--- config.mk ---
export PLATFORM = asap7
export DESIGN_NAME = hand_disp_scheduler
export DESIGN_NICKNAME = d
export VERILOG_FILES = /design/src/rtl/hand_disp_scheduler.sv
export SDC_FILE = /design/constraint.sdc
export NUM_CORES = 1
export LEC_CHECK = 0
export BUFFER_PORTS_ARGS = -buffer_cell BUFx4_ASAP7_75t_R
export CORE_ASPECT_RATIO = 1.1
export CORE_MARGIN = 1
export CORE_UTILIZATION = 62
export CORNER = TC
export CTS_CLUSTER_SIZE = 12
export DETAILED_ROUTE_END_ITERATION = 10
export GPL_TIMING_DRIVEN = 0
export PLACE_DENSITY = 0.92
export SETUP_SLACK_MARGIN = 20.0
export SLEW_MARGIN = 10
export SYNTH_ARGS = -nofsm -noshare
export SYNTH_HDL_FRONTEND = slang
export SYNTH_SLANG_ARGS = --single-unit
--- constraint.sdc ---
# times in ps, capacitances in fF
create_clock -name vclock -period 540 [get_ports vclock]
set_input_delay 27 -clock vclock [delete_from_list [all_inputs] [get_ports vclock]]
set_output_delay 27 -clock vclock [all_outputs]
set_load 0.5 [all_outputs]
--- src/rtl/hand_disp_scheduler.sv ---
// Frame-synchronous hand-position scheduler: buffers one tracker sample, scales it on vsync fall, commits atomically.
// Optional build macro HAND_STALE_TIMEOUT_EN adds a stale-frame timeout on hands_valid.
module hand_disp_scheduler #(
  parameter int MIN_Z_DEAD_ZONE = 800,
  parameter int MAX_Z_DEAD_ZONE = 1050,
  parameter int STALE_FRAMES    = 32
) (
  input  logic        vclock,
  input  logic        reset,
  input  logic        vsync,
  input  logic        s_valid,
  output logic        s_ready,
  input  logic [15:0] x1,
  input  logic [15:0] y1,
  input  logic [15:0] z1,
  input  logic [15:0] x2,
  input  logic [15:0] y2,
  input  logic [15:0] z2,
  output logic [15:0] x1_disp,
  output logic [15:0] y1_disp,
  output logic [15:0] x2_disp,
  output logic [15:0] y2_disp,
  output logic [1:0]  left_zone,
  output logic [1:0]  right_zone,
  output logic        frame_done,
  output logic        busy,
  output logic        hands_valid
);

  typedef enum logic [1:0] {IDLE, SCALE, COMMIT} state_t;

  localparam logic [15:0] MIN_Z = 16'(MIN_Z_DEAD_ZONE);
  localparam logic [15:0] MAX_Z = 16'(MAX_Z_DEAD_ZONE);

  state_t      state_q, state_d;
  logic [1:0]  idx_q;
  logic        pending_q;
  logic        vsync_d_q;
  logic        committed_q;
  logic [15:0] shadow_q [6];   // x1, y1, x2, y2, z1, z2
  logic [15:0] stage_q  [4];
  logic [15:0] disp_q   [4];
  logic [1:0]  lzone_q, rzone_q;
  logic        vsync_fall;
  logic        accept;
  logic [15:0] scale_out;

  function automatic logic [1:0] zone_of(input logic [15:0] z);
    if (z < MIN_Z)       return 2'd0;
    else if (z >= MAX_Z) return 2'd2;
    else                 return 2'd1;
  endfunction

  assign s_ready    = !pending_q;
  assign accept     = s_valid && s_ready;
  assign vsync_fall = vsync_d_q && !vsync;
  // Single shared scaler; the product is kept in 16-bit context so it truncates naturally.
  assign scale_out  = (shadow_q[idx_q] >> 1) * 16'd3;

  // State register and control/output registers.
  always_ff @(posedge vclock) begin
    if (reset) begin
      state_q     <= IDLE;
      idx_q       <= 2'd0;
      pending_q   <= 1'b0;
      vsync_d_q   <= 1'b1;
      committed_q <= 1'b0;
      lzone_q     <= 2'd0;
      rzone_q     <= 2'd0;
      for (int i = 0; i < 4; i++) disp_q[i] <= '0;
    end else begin
      state_q   <= state_d;
      vsync_d_q <= vsync;
      idx_q     <= (state_q == SCALE) ? idx_q + 2'd1 : 2'd0;
      if (state_q == COMMIT) begin
        pending_q   <= 1'b0;
        committed_q <= 1'b1;
        lzone_q     <= zone_of(shadow_q[4]);
        rzone_q     <= zone_of(shadow_q[5]);
        for (int i = 0; i < 4; i++) disp_q[i] <= stage_q[i];
      end else if (accept) begin
        pending_q <= 1'b1;
      end
    end
  end

  // NOTE: shadow and staging are always qualified by pending/state, so they carry no reset.
  always_ff @(posedge vclock) begin
    if (accept) begin
      shadow_q[0] <= x1;
      shadow_q[1] <= y1;
      shadow_q[2] <= x2;
      shadow_q[3] <= y2;
      shadow_q[4] <= z1;
      shadow_q[5] <= z2;
    end
    if (state_q == SCALE) stage_q[idx_q] <= scale_out;
  end

  // Next-state logic.
  always_comb begin
    // NOTE: default first so every path assigns state_d and no latch is inferred.
    state_d = state_q;
    case (state_q)
      IDLE:    if (vsync_fall && pending_q) state_d = SCALE;
      SCALE:   if (idx_q == 2'd3)           state_d = COMMIT;
      COMMIT:                               state_d = IDLE;
      default:                              state_d = IDLE;
    endcase
  end

  // Output decode.
  always_comb begin
    frame_done = 1'b0;
    busy       = 1'b0;
    case (state_q)
      SCALE:   busy = 1'b1;
      COMMIT:  begin busy = 1'b1; frame_done = 1'b1; end
      default: ;
    endcase
  end

`ifdef HAND_STALE_TIMEOUT_EN
  localparam int SW = $clog2(STALE_FRAMES + 1);
  localparam logic [SW-1:0] STALE_MAX = SW'(STALE_FRAMES);
  logic [SW-1:0] stale_q;

  // Counts frames that arrived with nothing new to show; saturates at the limit.
  always_ff @(posedge vclock) begin
    if (reset)                                            stale_q <= '0;
    else if (state_q == COMMIT)                           stale_q <= '0;
    else if (vsync_fall && !pending_q && stale_q != STALE_MAX) stale_q <= stale_q + SW'(1);
  end

  assign hands_valid = committed_q && (stale_q < STALE_MAX);
`else
  assign hands_valid = committed_q;
`endif

  assign x1_disp    = disp_q[0];
  assign y1_disp    = disp_q[1];
  assign x2_disp    = disp_q[2];
  assign y2_disp    = disp_q[3];
  assign left_zone  = lzone_q;
  assign right_zone = rzone_q;

endmodule

Word-level counts from Yosys, hierarchy flattened
Memory sizes are Yosys's and may differ from the RTL's. A register that Yosys moved wholly into a read port is not among the register bits.
Index checks and enable logic that the tools add are counted.
{"block": "classes", "n_lt_le_gt_ge": 4, "eq_ne": 5, "div_mod_pow": 0, "addsub": 1, "reduce_logical": 10, "n_mux": 22, "shift": 0, "mul": 1, "bitwise_logic": 5}
{"operator": "2-to-1 mux 16 bit", "count": 4}
{"operator": "greater-or-equal comparator 16 x 11 -> 1 bit (second input constant)", "count": 2}
{"operator": "< comparator 16 x 10 -> 1 bit (second input constant)", "count": 2}
{"operator": "multiplier 15 x 2 -> 16 bit (second input constant)", "count": 1}
{"operator": "2-to-1 mux 2 bit", "count": 7}
{"operator": "2-to-1 mux 1 bit", "count": 10}
{"operator": "OR reduction 2 bit", "count": 3}
{"operator": "== test 2 bit (second input constant)", "count": 2}
{"operator": "bitwise OR 1 bit", "count": 4}
{"operator": "one-hot mux 2 bit (2 select lines)", "count": 1}
{"operator": "logical AND 1 bit", "count": 3}
{"operator": "adder 2 x 1 -> 2 bit (second input constant)", "count": 1}
{"operator": "== test 2 x 1 -> 1 bit (second input constant)", "count": 1}
{"operator": "zero test 1 bit", "count": 2}
{"operator": "zero test 2 bit", "count": 1}
{"operator": "inequality test 2 x 1 -> 1 bit (second input constant)", "count": 1}
{"operator": "inequality test 2 bit (second input constant)", "count": 1}
{"operator": "AND reduction 2 bit", "count": 1}
{"operator": "inverter 1 bit", "count": 1}
{"block": "word_totals", "mem_bits_ro": 0, "latchBits": 0, "mem_bits_rw": 224, "word_cells": 58, "mem_count": 3, "ff_bits": 11, "out_inout_bits": 72}
{"name": "shadow_q", "words": 6, "width": 16, "rd": 3, "rd_clocked_by_memory_dff": 1, "wr": 6, "line": "40", "text": "logic [15:0] shadow_q [6];"}
{"name": "disp_q", "words": 4, "width": 16, "rd": 4, "rd_clocked_by_memory_dff": 0, "wr": 4, "line": "42", "text": "logic [15:0] disp_q [4];"}
{"name": "stage_q", "words": 4, "width": 16, "rd": 4, "rd_clocked_by_memory_dff": 0, "wr": 1, "line": "41", "text": "logic [15:0] stage_q [4];"}

Longest topological paths before layout
Gate-level depths: netlist of run 1.
{"block": "logic_depth", "ltp_word": 5, "depth_mapped": 11, "depth_no_buf": 8}

Least setup slack after synthesis of run 1
No wires, ideal clock.
{"block": "synth_timing", "kind": "register -> register", "from": "register idx_q[0]", "to": "memory stage_q[2][10]", "arrival_time_ps": 355.9, "stages_incl_launch_ff": 11, "path_buffers": 2, "synth_period_minus_slack_ps": 377.0, "slack_ps": 163.0, "cell_sequence": "DFFHQNx1 BUFx4f AND2x2 AO211x2 AND2x2 BUFx3 OR5x1 AO22x1 NAND3x1 XNOR2x2 AOI21x1"}
{"item": "from (decl)", "line": "36", "text": "logic [1:0] idx_q;"}
{"item": "from (signal assigned)", "line": "74", "text": "idx_q <= (state_q == SCALE) ? idx_q + 2'd1 : 2'd0;"}
{"item": "to (decl)", "line": "41"}
No word-level cell before the write port.

Worst setup path in the final report of run 1
{"block": "layout_timing", "from": "register idx_q[0]", "to": "memory stage_q[3][11]"}
No word-level cell before the write port.

==> results, run 1 <==
- The flow ran to the end, and the final reports show no timing, DRC or antenna violations.
- The normalized max-slew margin is 75.5%.
- The proportion of layout cells with a drive suffix above 1 is 50.2%.
- The logic depth of the worst path, buffers included is 10.
- The remaining antenna violation count is 0.
- The first global-routing pass estimated 6010 um of wire.
- The maximum number of buffers from clock root to sink is 3.
- In this run the power density over the cells is 7030 mW/mm^2.
- The total setup violations reported at the end of the flow is 0.
- The worst hold path passes through 5 cells.
- Across the run, the number of max-cap violations was 0.
- After layout, the worst setup slack is 107 ps.
- The number of hold violations in the final report is 0.
- The library cells used most frequently in the layout, excluding fill and tap cells, are BUFx2 (338), DFFHQNx1 (229), BUFx4 (168).
- The gate family responsible for the most delay along the worst path is compound AO/OA/AOI/OAI gates.
- The number of core rows is 60.
- The share of synthesized registers carrying an async set or reset is 0%.
- The type of element capturing the critical path is a flop.
- Once the floorplan was initialized, standard cells occupied 62.7% of the core.
- The highest-delay cell along the critical path is DFFHQNx1.
- The end point of the critical path is stage_q[3][11].
- The total wire length after detailed routing is 3830 um.
- Data on the critical path arrives at its endpoint at 519 ps.
- The leakage component of the power is 0.184 uW.
- The number of buffers added on ports is 165.
- The sequential area share after synthesis is 44.6%.
- The minimum clock period is 433 ps.
- The fmax is 2.31 GHz.
- At the end of routability-driven placement, the weighted congestion stood at 0.572.
- The pin count of the biggest net entering global routing is 14.
- After technology mapping, the gate count stands at 1079.
- By startpoint and endpoint, the worst setup path is classified as flop to flop.
- In the synthesized netlist the dominant register cell turns out to be DFFHQNx1.
- CTS saw 229 sinks.
- For this run, the number of Yosys warnings is 1.
- The startpoint of the most critical register-to-register path is idx_q[0].
- OpenSTA, run right after detailed placement, puts the worst setup slack at 118 ps.
- The post-synthesis area per instance is 0.139 um^2.
- The largest stage delay on the critical path is 83 ps.
- The number of buffers and inverters on the critical path is 3.
- The number of cell instances on the worst register-to-register path is 10.
- The launching element of the worst setup path is idx_q[0].
- The net switching power is 394 uW.
- Setup repair after global routing left no endpoint under its margin.
- The clock network burns 28.3% of the power.
- For flop-to-flop paths, the worst setup slack is 107 ps.
- In this run, the number of DRC markers left after iteration 0 of detailed routing was 279.
- In the routed design, unresolved DRC markers number 0.
- The placed wire-length estimate after detailed placement is 2280 um.
- Dividing the detail-routed via count by the number of cells gives 7.26.
- The core footprint is 239 um^2.
- Counting every net in the synthesized netlist gives 1179.
- Counting distinct cell types in the post-synthesis netlist gives 40.
- Dividing the final minimum period by the clock period gives 80.2%.
- The number of top-level pins is 172.
- Across all hold checks on the routed design, the worst slack comes to 4.87 ps.
- The overall global routing resource usage is 14.8%.
- CTS placed an instance of BUFx4 at the clock tree root.
- The antenna cell count is 0.
- In this run, post-CTS repair resized a total of 0 instances.
- The signal on the critical path passes through INVx3 -> BUFx6f -> BUFx6f -> AO211x2 -> NAND2x1 -> AO32x1 -> AOI221x1 -> OA211x2 -> XNOR2x1 -> OA21x2.
- The worst register-to-register path ends at stage_q[3][11].
- The library cell used most frequently in the layout, excluding fill and tap cells, is BUFx2.
- From left edge to right edge, the die measures 16.8 um.
- The die footprint is 308 um^2.
- The via count of the first global-routing pass came to 11700.
- By instance count, the cell type seen most on the critical path is BUFx6f.
- The die height is 18.3 um.
- Relative to the synthesized area, the layout overhead comes to 31.5%.
- The clock transition at the registers of the reported paths is 18 ps.
- The part of the total power dissipated in sequential elements is 46.0%.
- STA puts the critical path data required time at 626 ps.
- The later pin in the worst-skew pair is clocked with a latency of 102 ps.
- The TritonCTS clock tree is built.
- Combinational logic is responsible for 25.7% of the overall power.
- After global routing the overflow that remains totals 0.
- The type of the worst min-delay path is input port to flop.
- The layout has 846 filler cells.
- The number of buffers created by CTS is 25.
- The slew at the pin closest to its max-slew limit is 78.4 ps.
- The iteration count of the initial detailed-routing pass is 4.
- The startpoint class of the critical path is a flop.
- The flip-flop and latch count after synthesis is 229.
- The switching power share of the total is 28.5%.
- The via count is 12300.
- In this run the number of H-tree levels came out at 1.
- The final layout contains 1651 nets.
- The combined area of all synthesized cells is 150 um^2.
- The clock skew after layout is 9.43 ps.
- The max-slew violation count was 0.
- Internal power comes to 990 uW.
- Across the VDD grid, the largest voltage drop is 3460 uV.
- In this run the worst path has a maximum fanout of 10.
- Dividing the detail-routed wire length by the instance count gives 2.27 um.
- For the final routed database, the setup TNS stands at 0 ps.
logic make-up (layout without fill, tap and decap cells):
| group | Yosys count | count (layout) | share of synthesized area [%] |
|---|---|---|---|
| buffers and inverters | 150 | 640 | 6.04 |
| XOR/XNOR | 25 | 25 | 2.71 |
| AO/OA/AOI/OAI | 325 | 325 | 25.6 |
| flip-flops | 229 | 229 | 44.6 |
| AND/OR/NAND/NOR | 350 | 350 | 21.0 |
cell type report:
class	count	area, um^2	share of cell area, %
Multi-Input combinational cell	700	73.9	37.5
Sequential cell	229	66.8	33.9
Timing Repair Buffer	445	37.3	18.9
Clock buffer	44	6.33	3.21
Buffer	68	5.41	2.75
Inverter	82	3.63	1.84
Tap cell	120	3.50	1.78
Clock inverter	1	0.117	0.0592
registers in the layout, indices dropped and copies added (netlist names), 2 cells and up:
| signal | count |
|---|---|
| idx_q | 2 |
| disp_q | 64 |
| state_q | 2 |
| right_zone | 2 |
| left_zone | 2 |
| shadow_q | 90 |
| stage_q | 64 |
layer usage:
metal  GRT usage, %  wire length [um]  share of wire [%]  up-vias
M1                -                 -                  -     4621
M2             31.1              1230                 32     6389
M3             32.6              1980                 52     1065
M4             3.77               459                 12      180
M5             4.00               154                4.0        0
M6                0                 0                  0        0
M7                0                 0                  0        -
synth_stat cells, types with 7 or more instances:
cell / count / area, um^2
OR2x2: 7 / 0.612
AND2x2: 79 / 6.91
DFFHQNx1: 229 / 66.8
NOR2x1: 108 / 9.45
INVx1: 80 / 3.50
AO21x1: 121 / 10.6
AO211x2: 26 / 6.07
AOI22x1: 8 / 1.17
OA21x2: 15 / 1.53
NAND2x1: 96 / 8.40
AND4x1: 7 / 0.714
AND3x1: 22 / 1.92
AO22x1: 14 / 1.84
XNOR2x2: 21 / 3.37
OA211x2: 74 / 8.63
OR5x1: 13 / 1.52
BUFx3: 10 / 0.875
BUFx2: 53 / 3.86
OR3x1: 8 / 0.700
AOI21x1: 45 / 5.25
worst reg2reg max path: stages, from the launching register on:
cell and delay [ps]:
DFFHQNx1 83, INVx3 28, BUFx6f 31, BUFx6f 27, AO211x2 32, NAND2x1 38, AO32x1 39, AOI221x1 34
OA211x2 44, XNOR2x1 30, OA21x2 33
what timing repair did:
action                                 in CTS  in global routing
endpoints found under the hold margin      96                  1
setup buffers                               0                  0
hold buffers                              279                  1
power by group through the flow:
stage               sequential [uW]  combinational [uW]  clock (uW)
floorplan                       643                 242           0
global placement                648                 290           0
detailed placement              649                 294           0
CTS                             633                 344         385
global route                    638                 367         404
finish                          637                 356         391
worst min path at each step:
| stage | slack [ps] | from | to |
|---|---|---|---|
| 6_report | 5 | x1[6] | shadow_q[0][6] |
| 5_1_grt | 2 | y1[14] | shadow_q[1][14] |
| 4_1_cts | 0.7 | reset | state_q[1] |
| 3_5_place_dp | 52 | right_zone[1] | right_zone[1] |
| 3_3_place_gp | 52 | right_zone[1] | right_zone[1] |
| 2_1_floorplan | 24 | reset | state_q[1] |
stage by stage:
stage	cells	total power [uW]	instance area (um^2)	util, %
floorplan	1079	885	150	-
global placement	1364	938	170	71.2
detailed placement	1364	944	170	71.2
CTS	1688	1360	197	82.4
global route	1689	1410	197	82.5
finish	1689	1380	197	82.5
(Power assumes the default switching activity.)
==> inputs of run 2 (changes only) <==
--- a/config.mk
+++ b/config.mk
@@ -8,12 +8,12 @@
 export BUFFER_PORTS_ARGS = -buffer_cell BUFx4_ASAP7_75t_R
 export CORE_ASPECT_RATIO = 1.1
 export CORE_MARGIN = 1
-export CORE_UTILIZATION = 62
+export CORE_UTILIZATION = 58
 export CORNER = TC
 export CTS_CLUSTER_SIZE = 12
 export DETAILED_ROUTE_END_ITERATION = 10
 export GPL_TIMING_DRIVEN = 0
-export PLACE_DENSITY = 0.92
+export PLACE_DENSITY = 0.87
 export SETUP_SLACK_MARGIN = 20.0
 export SLEW_MARGIN = 10
 export SYNTH_ARGS = -nofsm -noshare
==> constraint.sdc (replaced) <==
# times in ps, capacitances in fF
create_clock -name vclock -period 448 [get_ports vclock]
set_input_delay 22.4 -clock vclock [delete_from_list [all_inputs] [get_ports vclock]]
set_output_delay 22.4 -clock vclock [all_outputs]
set_load 0.5 [all_outputs]
==> run 2 against run 1 <==
Against the previous run:
- non-clock buffer count rose by 24
- final area grew 0.32%
- clock power is 5.1% higher
- sequential share of layout area is 0.10 points lower
- hold slack lost 2.6 ps
- critical path type unchanged
- critical endpoint is now stage_q[1][10]
- largest cell class unchanged
- highest routed layer unchanged
==> results, run 2 (same netlist as run 1, synthesis figures left out) <==
- The run finished with clean final reports.
- In the final layout, the registers with the most flip-flops are shadow_q: 90 flops, disp_q: 64 flops, stage_q: 64 flops.
- The startpoint class of the critical path is a flop.
- The tightest min-delay check is of the input port to flop type.
- At the end of routability-driven placement, the weighted congestion stood at 0.572.
- The number of core rows is 62.
- The final layout contains 1675 nets.
- The worst pin sits at a relative slew slack of 77.5%.
- Data on the critical path is required at its endpoint by 529 ps.
- The core footprint is 256 um^2.
- Once the floorplan was initialized, standard cells occupied 58.5% of the core.
- Dividing the detail-routed via count by the number of cells gives 7.17.
- The initial detailed-routing violation count is 306.
- The post-route netlist has 50.8% of its cells at a drive strength greater than 1.
- The overall global routing resource usage is 13.4%.
- The DRC violation count after routing is 0.
- For this run, the top clock speed supported by timing is 2.40 GHz.
- The register with the most flip-flops is shadow_q.
- In the layout the commonest cells are BUFx2 (364), DFFHQNx1 (228), BUFx4 (168).
- The remaining antenna violation count is 0.
- Summed over all layers, the global routing overflow is 0.
- For this design the ratio of total power to cell area is 8160 mW/mm^2.
- Of all nets on the critical path, the largest fanout is 10.
- The iteration count of the initial detailed-routing pass is 4.
- The minimum clock period is 416 ps.
- The startpoint of the most critical register-to-register path is idx_q[0].
- Entering global routing, the biggest net connects 14 pins.
- The later pin in the worst-skew pair is clocked with a latency of 100 ps.
- Setup repair after global routing left no endpoint under its margin.
- The analysis attributes to cell leakage a power of 0.184 uW.
- The share of the cycle needed by the critical path after routing is 92.9%.
- The tool flagged a number of max-cap violations equal to 0.
- The worst setup path is captured at a flop.
- The die height is 18.9 um.
- The placed wire-length estimate after detailed placement is 2270 um.
- Setup slack on the worst reg-to-reg path comes out at 32 ps.
- In the final timing run, aggregate negative setup slack is 0 ps.
- The data arrival time of the worst path is 497 ps.
- In this run the count of I/O pins placed on the die edge is 172.
- The number of sinks on the clock net is 229.
- Tracing the worst setup path back leads to its startpoint at idx_q[0].
- The maximum number of buffers from clock root to sink is 3.
- Clock-pin slew was measured on the worst setup and hold paths at 17 ps.
- The worst register-to-register path has a depth of 10.
- The worst-case vdd ir drop is 4050 uV.
- In this run the worst setup path terminates at stage_q[1][10].
- The H-tree depth is 1.
- The kind of critical path is flop to flop.
- The number of buffers created by CTS is 25.
- The via count of the first global-routing pass is 11300.
- The register with the most flip-flops in the layout has 90 of them.
- The slew at the pin closest to its max-slew limit is 72.0 ps.
- The clock skew after layout is 9.23 ps.
- CTS placed an instance of BUFx4 at the clock tree root.
- The number of antenna diodes in the final layout is 0.
- The routed length per instance is 2.26 um.
- Wires add up to 3850 um.
- The number of hold violations in the final report is 0.
- The die footprint is 326 um^2.
- The library cell used most frequently in the layout, excluding fill and tap cells, is BUFx2.
- Setup violations remaining at the end of the flow were counted as 0.
- The first global-routing pass estimated 5810 um of wire.
- The chip width is 17.3 um.
- The TritonCTS clock tree is built.
- The detailed router placed 12200 vias in this run.
- Port buffering added 165 buffers.
- The max-slew violation count was 0.
- The endpoint identified for the worst register-to-register timing path is stage_q[1][10].
- The signed area change from the synthesized netlist to the final layout is 31.9%.
- The overall power consumption is 1610 uW.
## run 2: per-stage QoR
stage	instances	setup slack, ps	hold WS (ps)	util, %	instance area (um^2)
3_3_place_gp	1368	21.4	48.2	66.5	170
4_1_cts	1686	31.6	-0.594	76.6	196
3_5_place_dp	1368	19.5	49.0	66.5	170
2_1_floorplan	1079	71.0	19.8	-	150
5_1_grt	1708	24.8	-0.935	77.2	198
6_report	1708	32.0	2.28	77.2	198
## run 2: metal layers
| layer | vias to the layer above | GRT usage [%] | wire length, um |
|---|---|---|---|
| M1 | 4663 | - | - |
| M2 | 6455 | 28.5 | 1250 |
| M3 | 984 | 29.8 | 2060 |
| M4 | 141 | 3.14 | 406 |
| M5 | 0 | 3.14 | 132 |
| M6 | 0 | 0 | 0 |
| M7 | - | 0 | 0 |
## run 2: final cells by class
type | instances | area [um^2]
clock buffer | 35 | 5.02
buffer | 68 | 5.41
inverter | 82 | 3.63
clock inverter | 1 | 0.117
fill | 1015 | 58.3
tap | 124 | 3.62
multi-input combinational | 700 | 74.0
timing repair buffer | 469 | 39.0
sequential | 229 | 66.8
## run 2: worst min-delay path by stage
| stage | startpoint | end | depth (start not counted) |
|---|---|---|---|
| CTS | z1[1] | shadow_q[4][1] | 5 |
| global route | z2[6] | shadow_q[5][6] | 5 |
| detailed placement | reset | state_q[1] | 2 |
| floorplan | reset | state_q[1] | 1 |
| global placement | reset | state_q[1] | 2 |
| finish | z2[6] | shadow_q[5][6] | 5 |
## run 2: critical path, cell delays in order, from the launching register on
cell      delay (ps)
DFFHQNx2          79
BUFx4f            36
AND2x2            25
AO211x2           29
AND2x2            26
BUFx3             27
OR5x1             51
AO22x1            37
NAND3x1           17
XNOR2x2           50
AOI21x1           15
## run 2: where the power goes
part           total, uW  internal [uW]  switching, uW
Sequential           767            711           56.6
Clock                411            206            205
Combinational        434            229            206
## run 2: what timing repair did
item                                   in CTS  in global routing
endpoints found under the hold margin      96                 22
setup endpoints to repair                   2                  4
resized for setup                           1                  1
cloned                                      0                  0
setup buffers                               0                  0
hold buffers                              282                 22
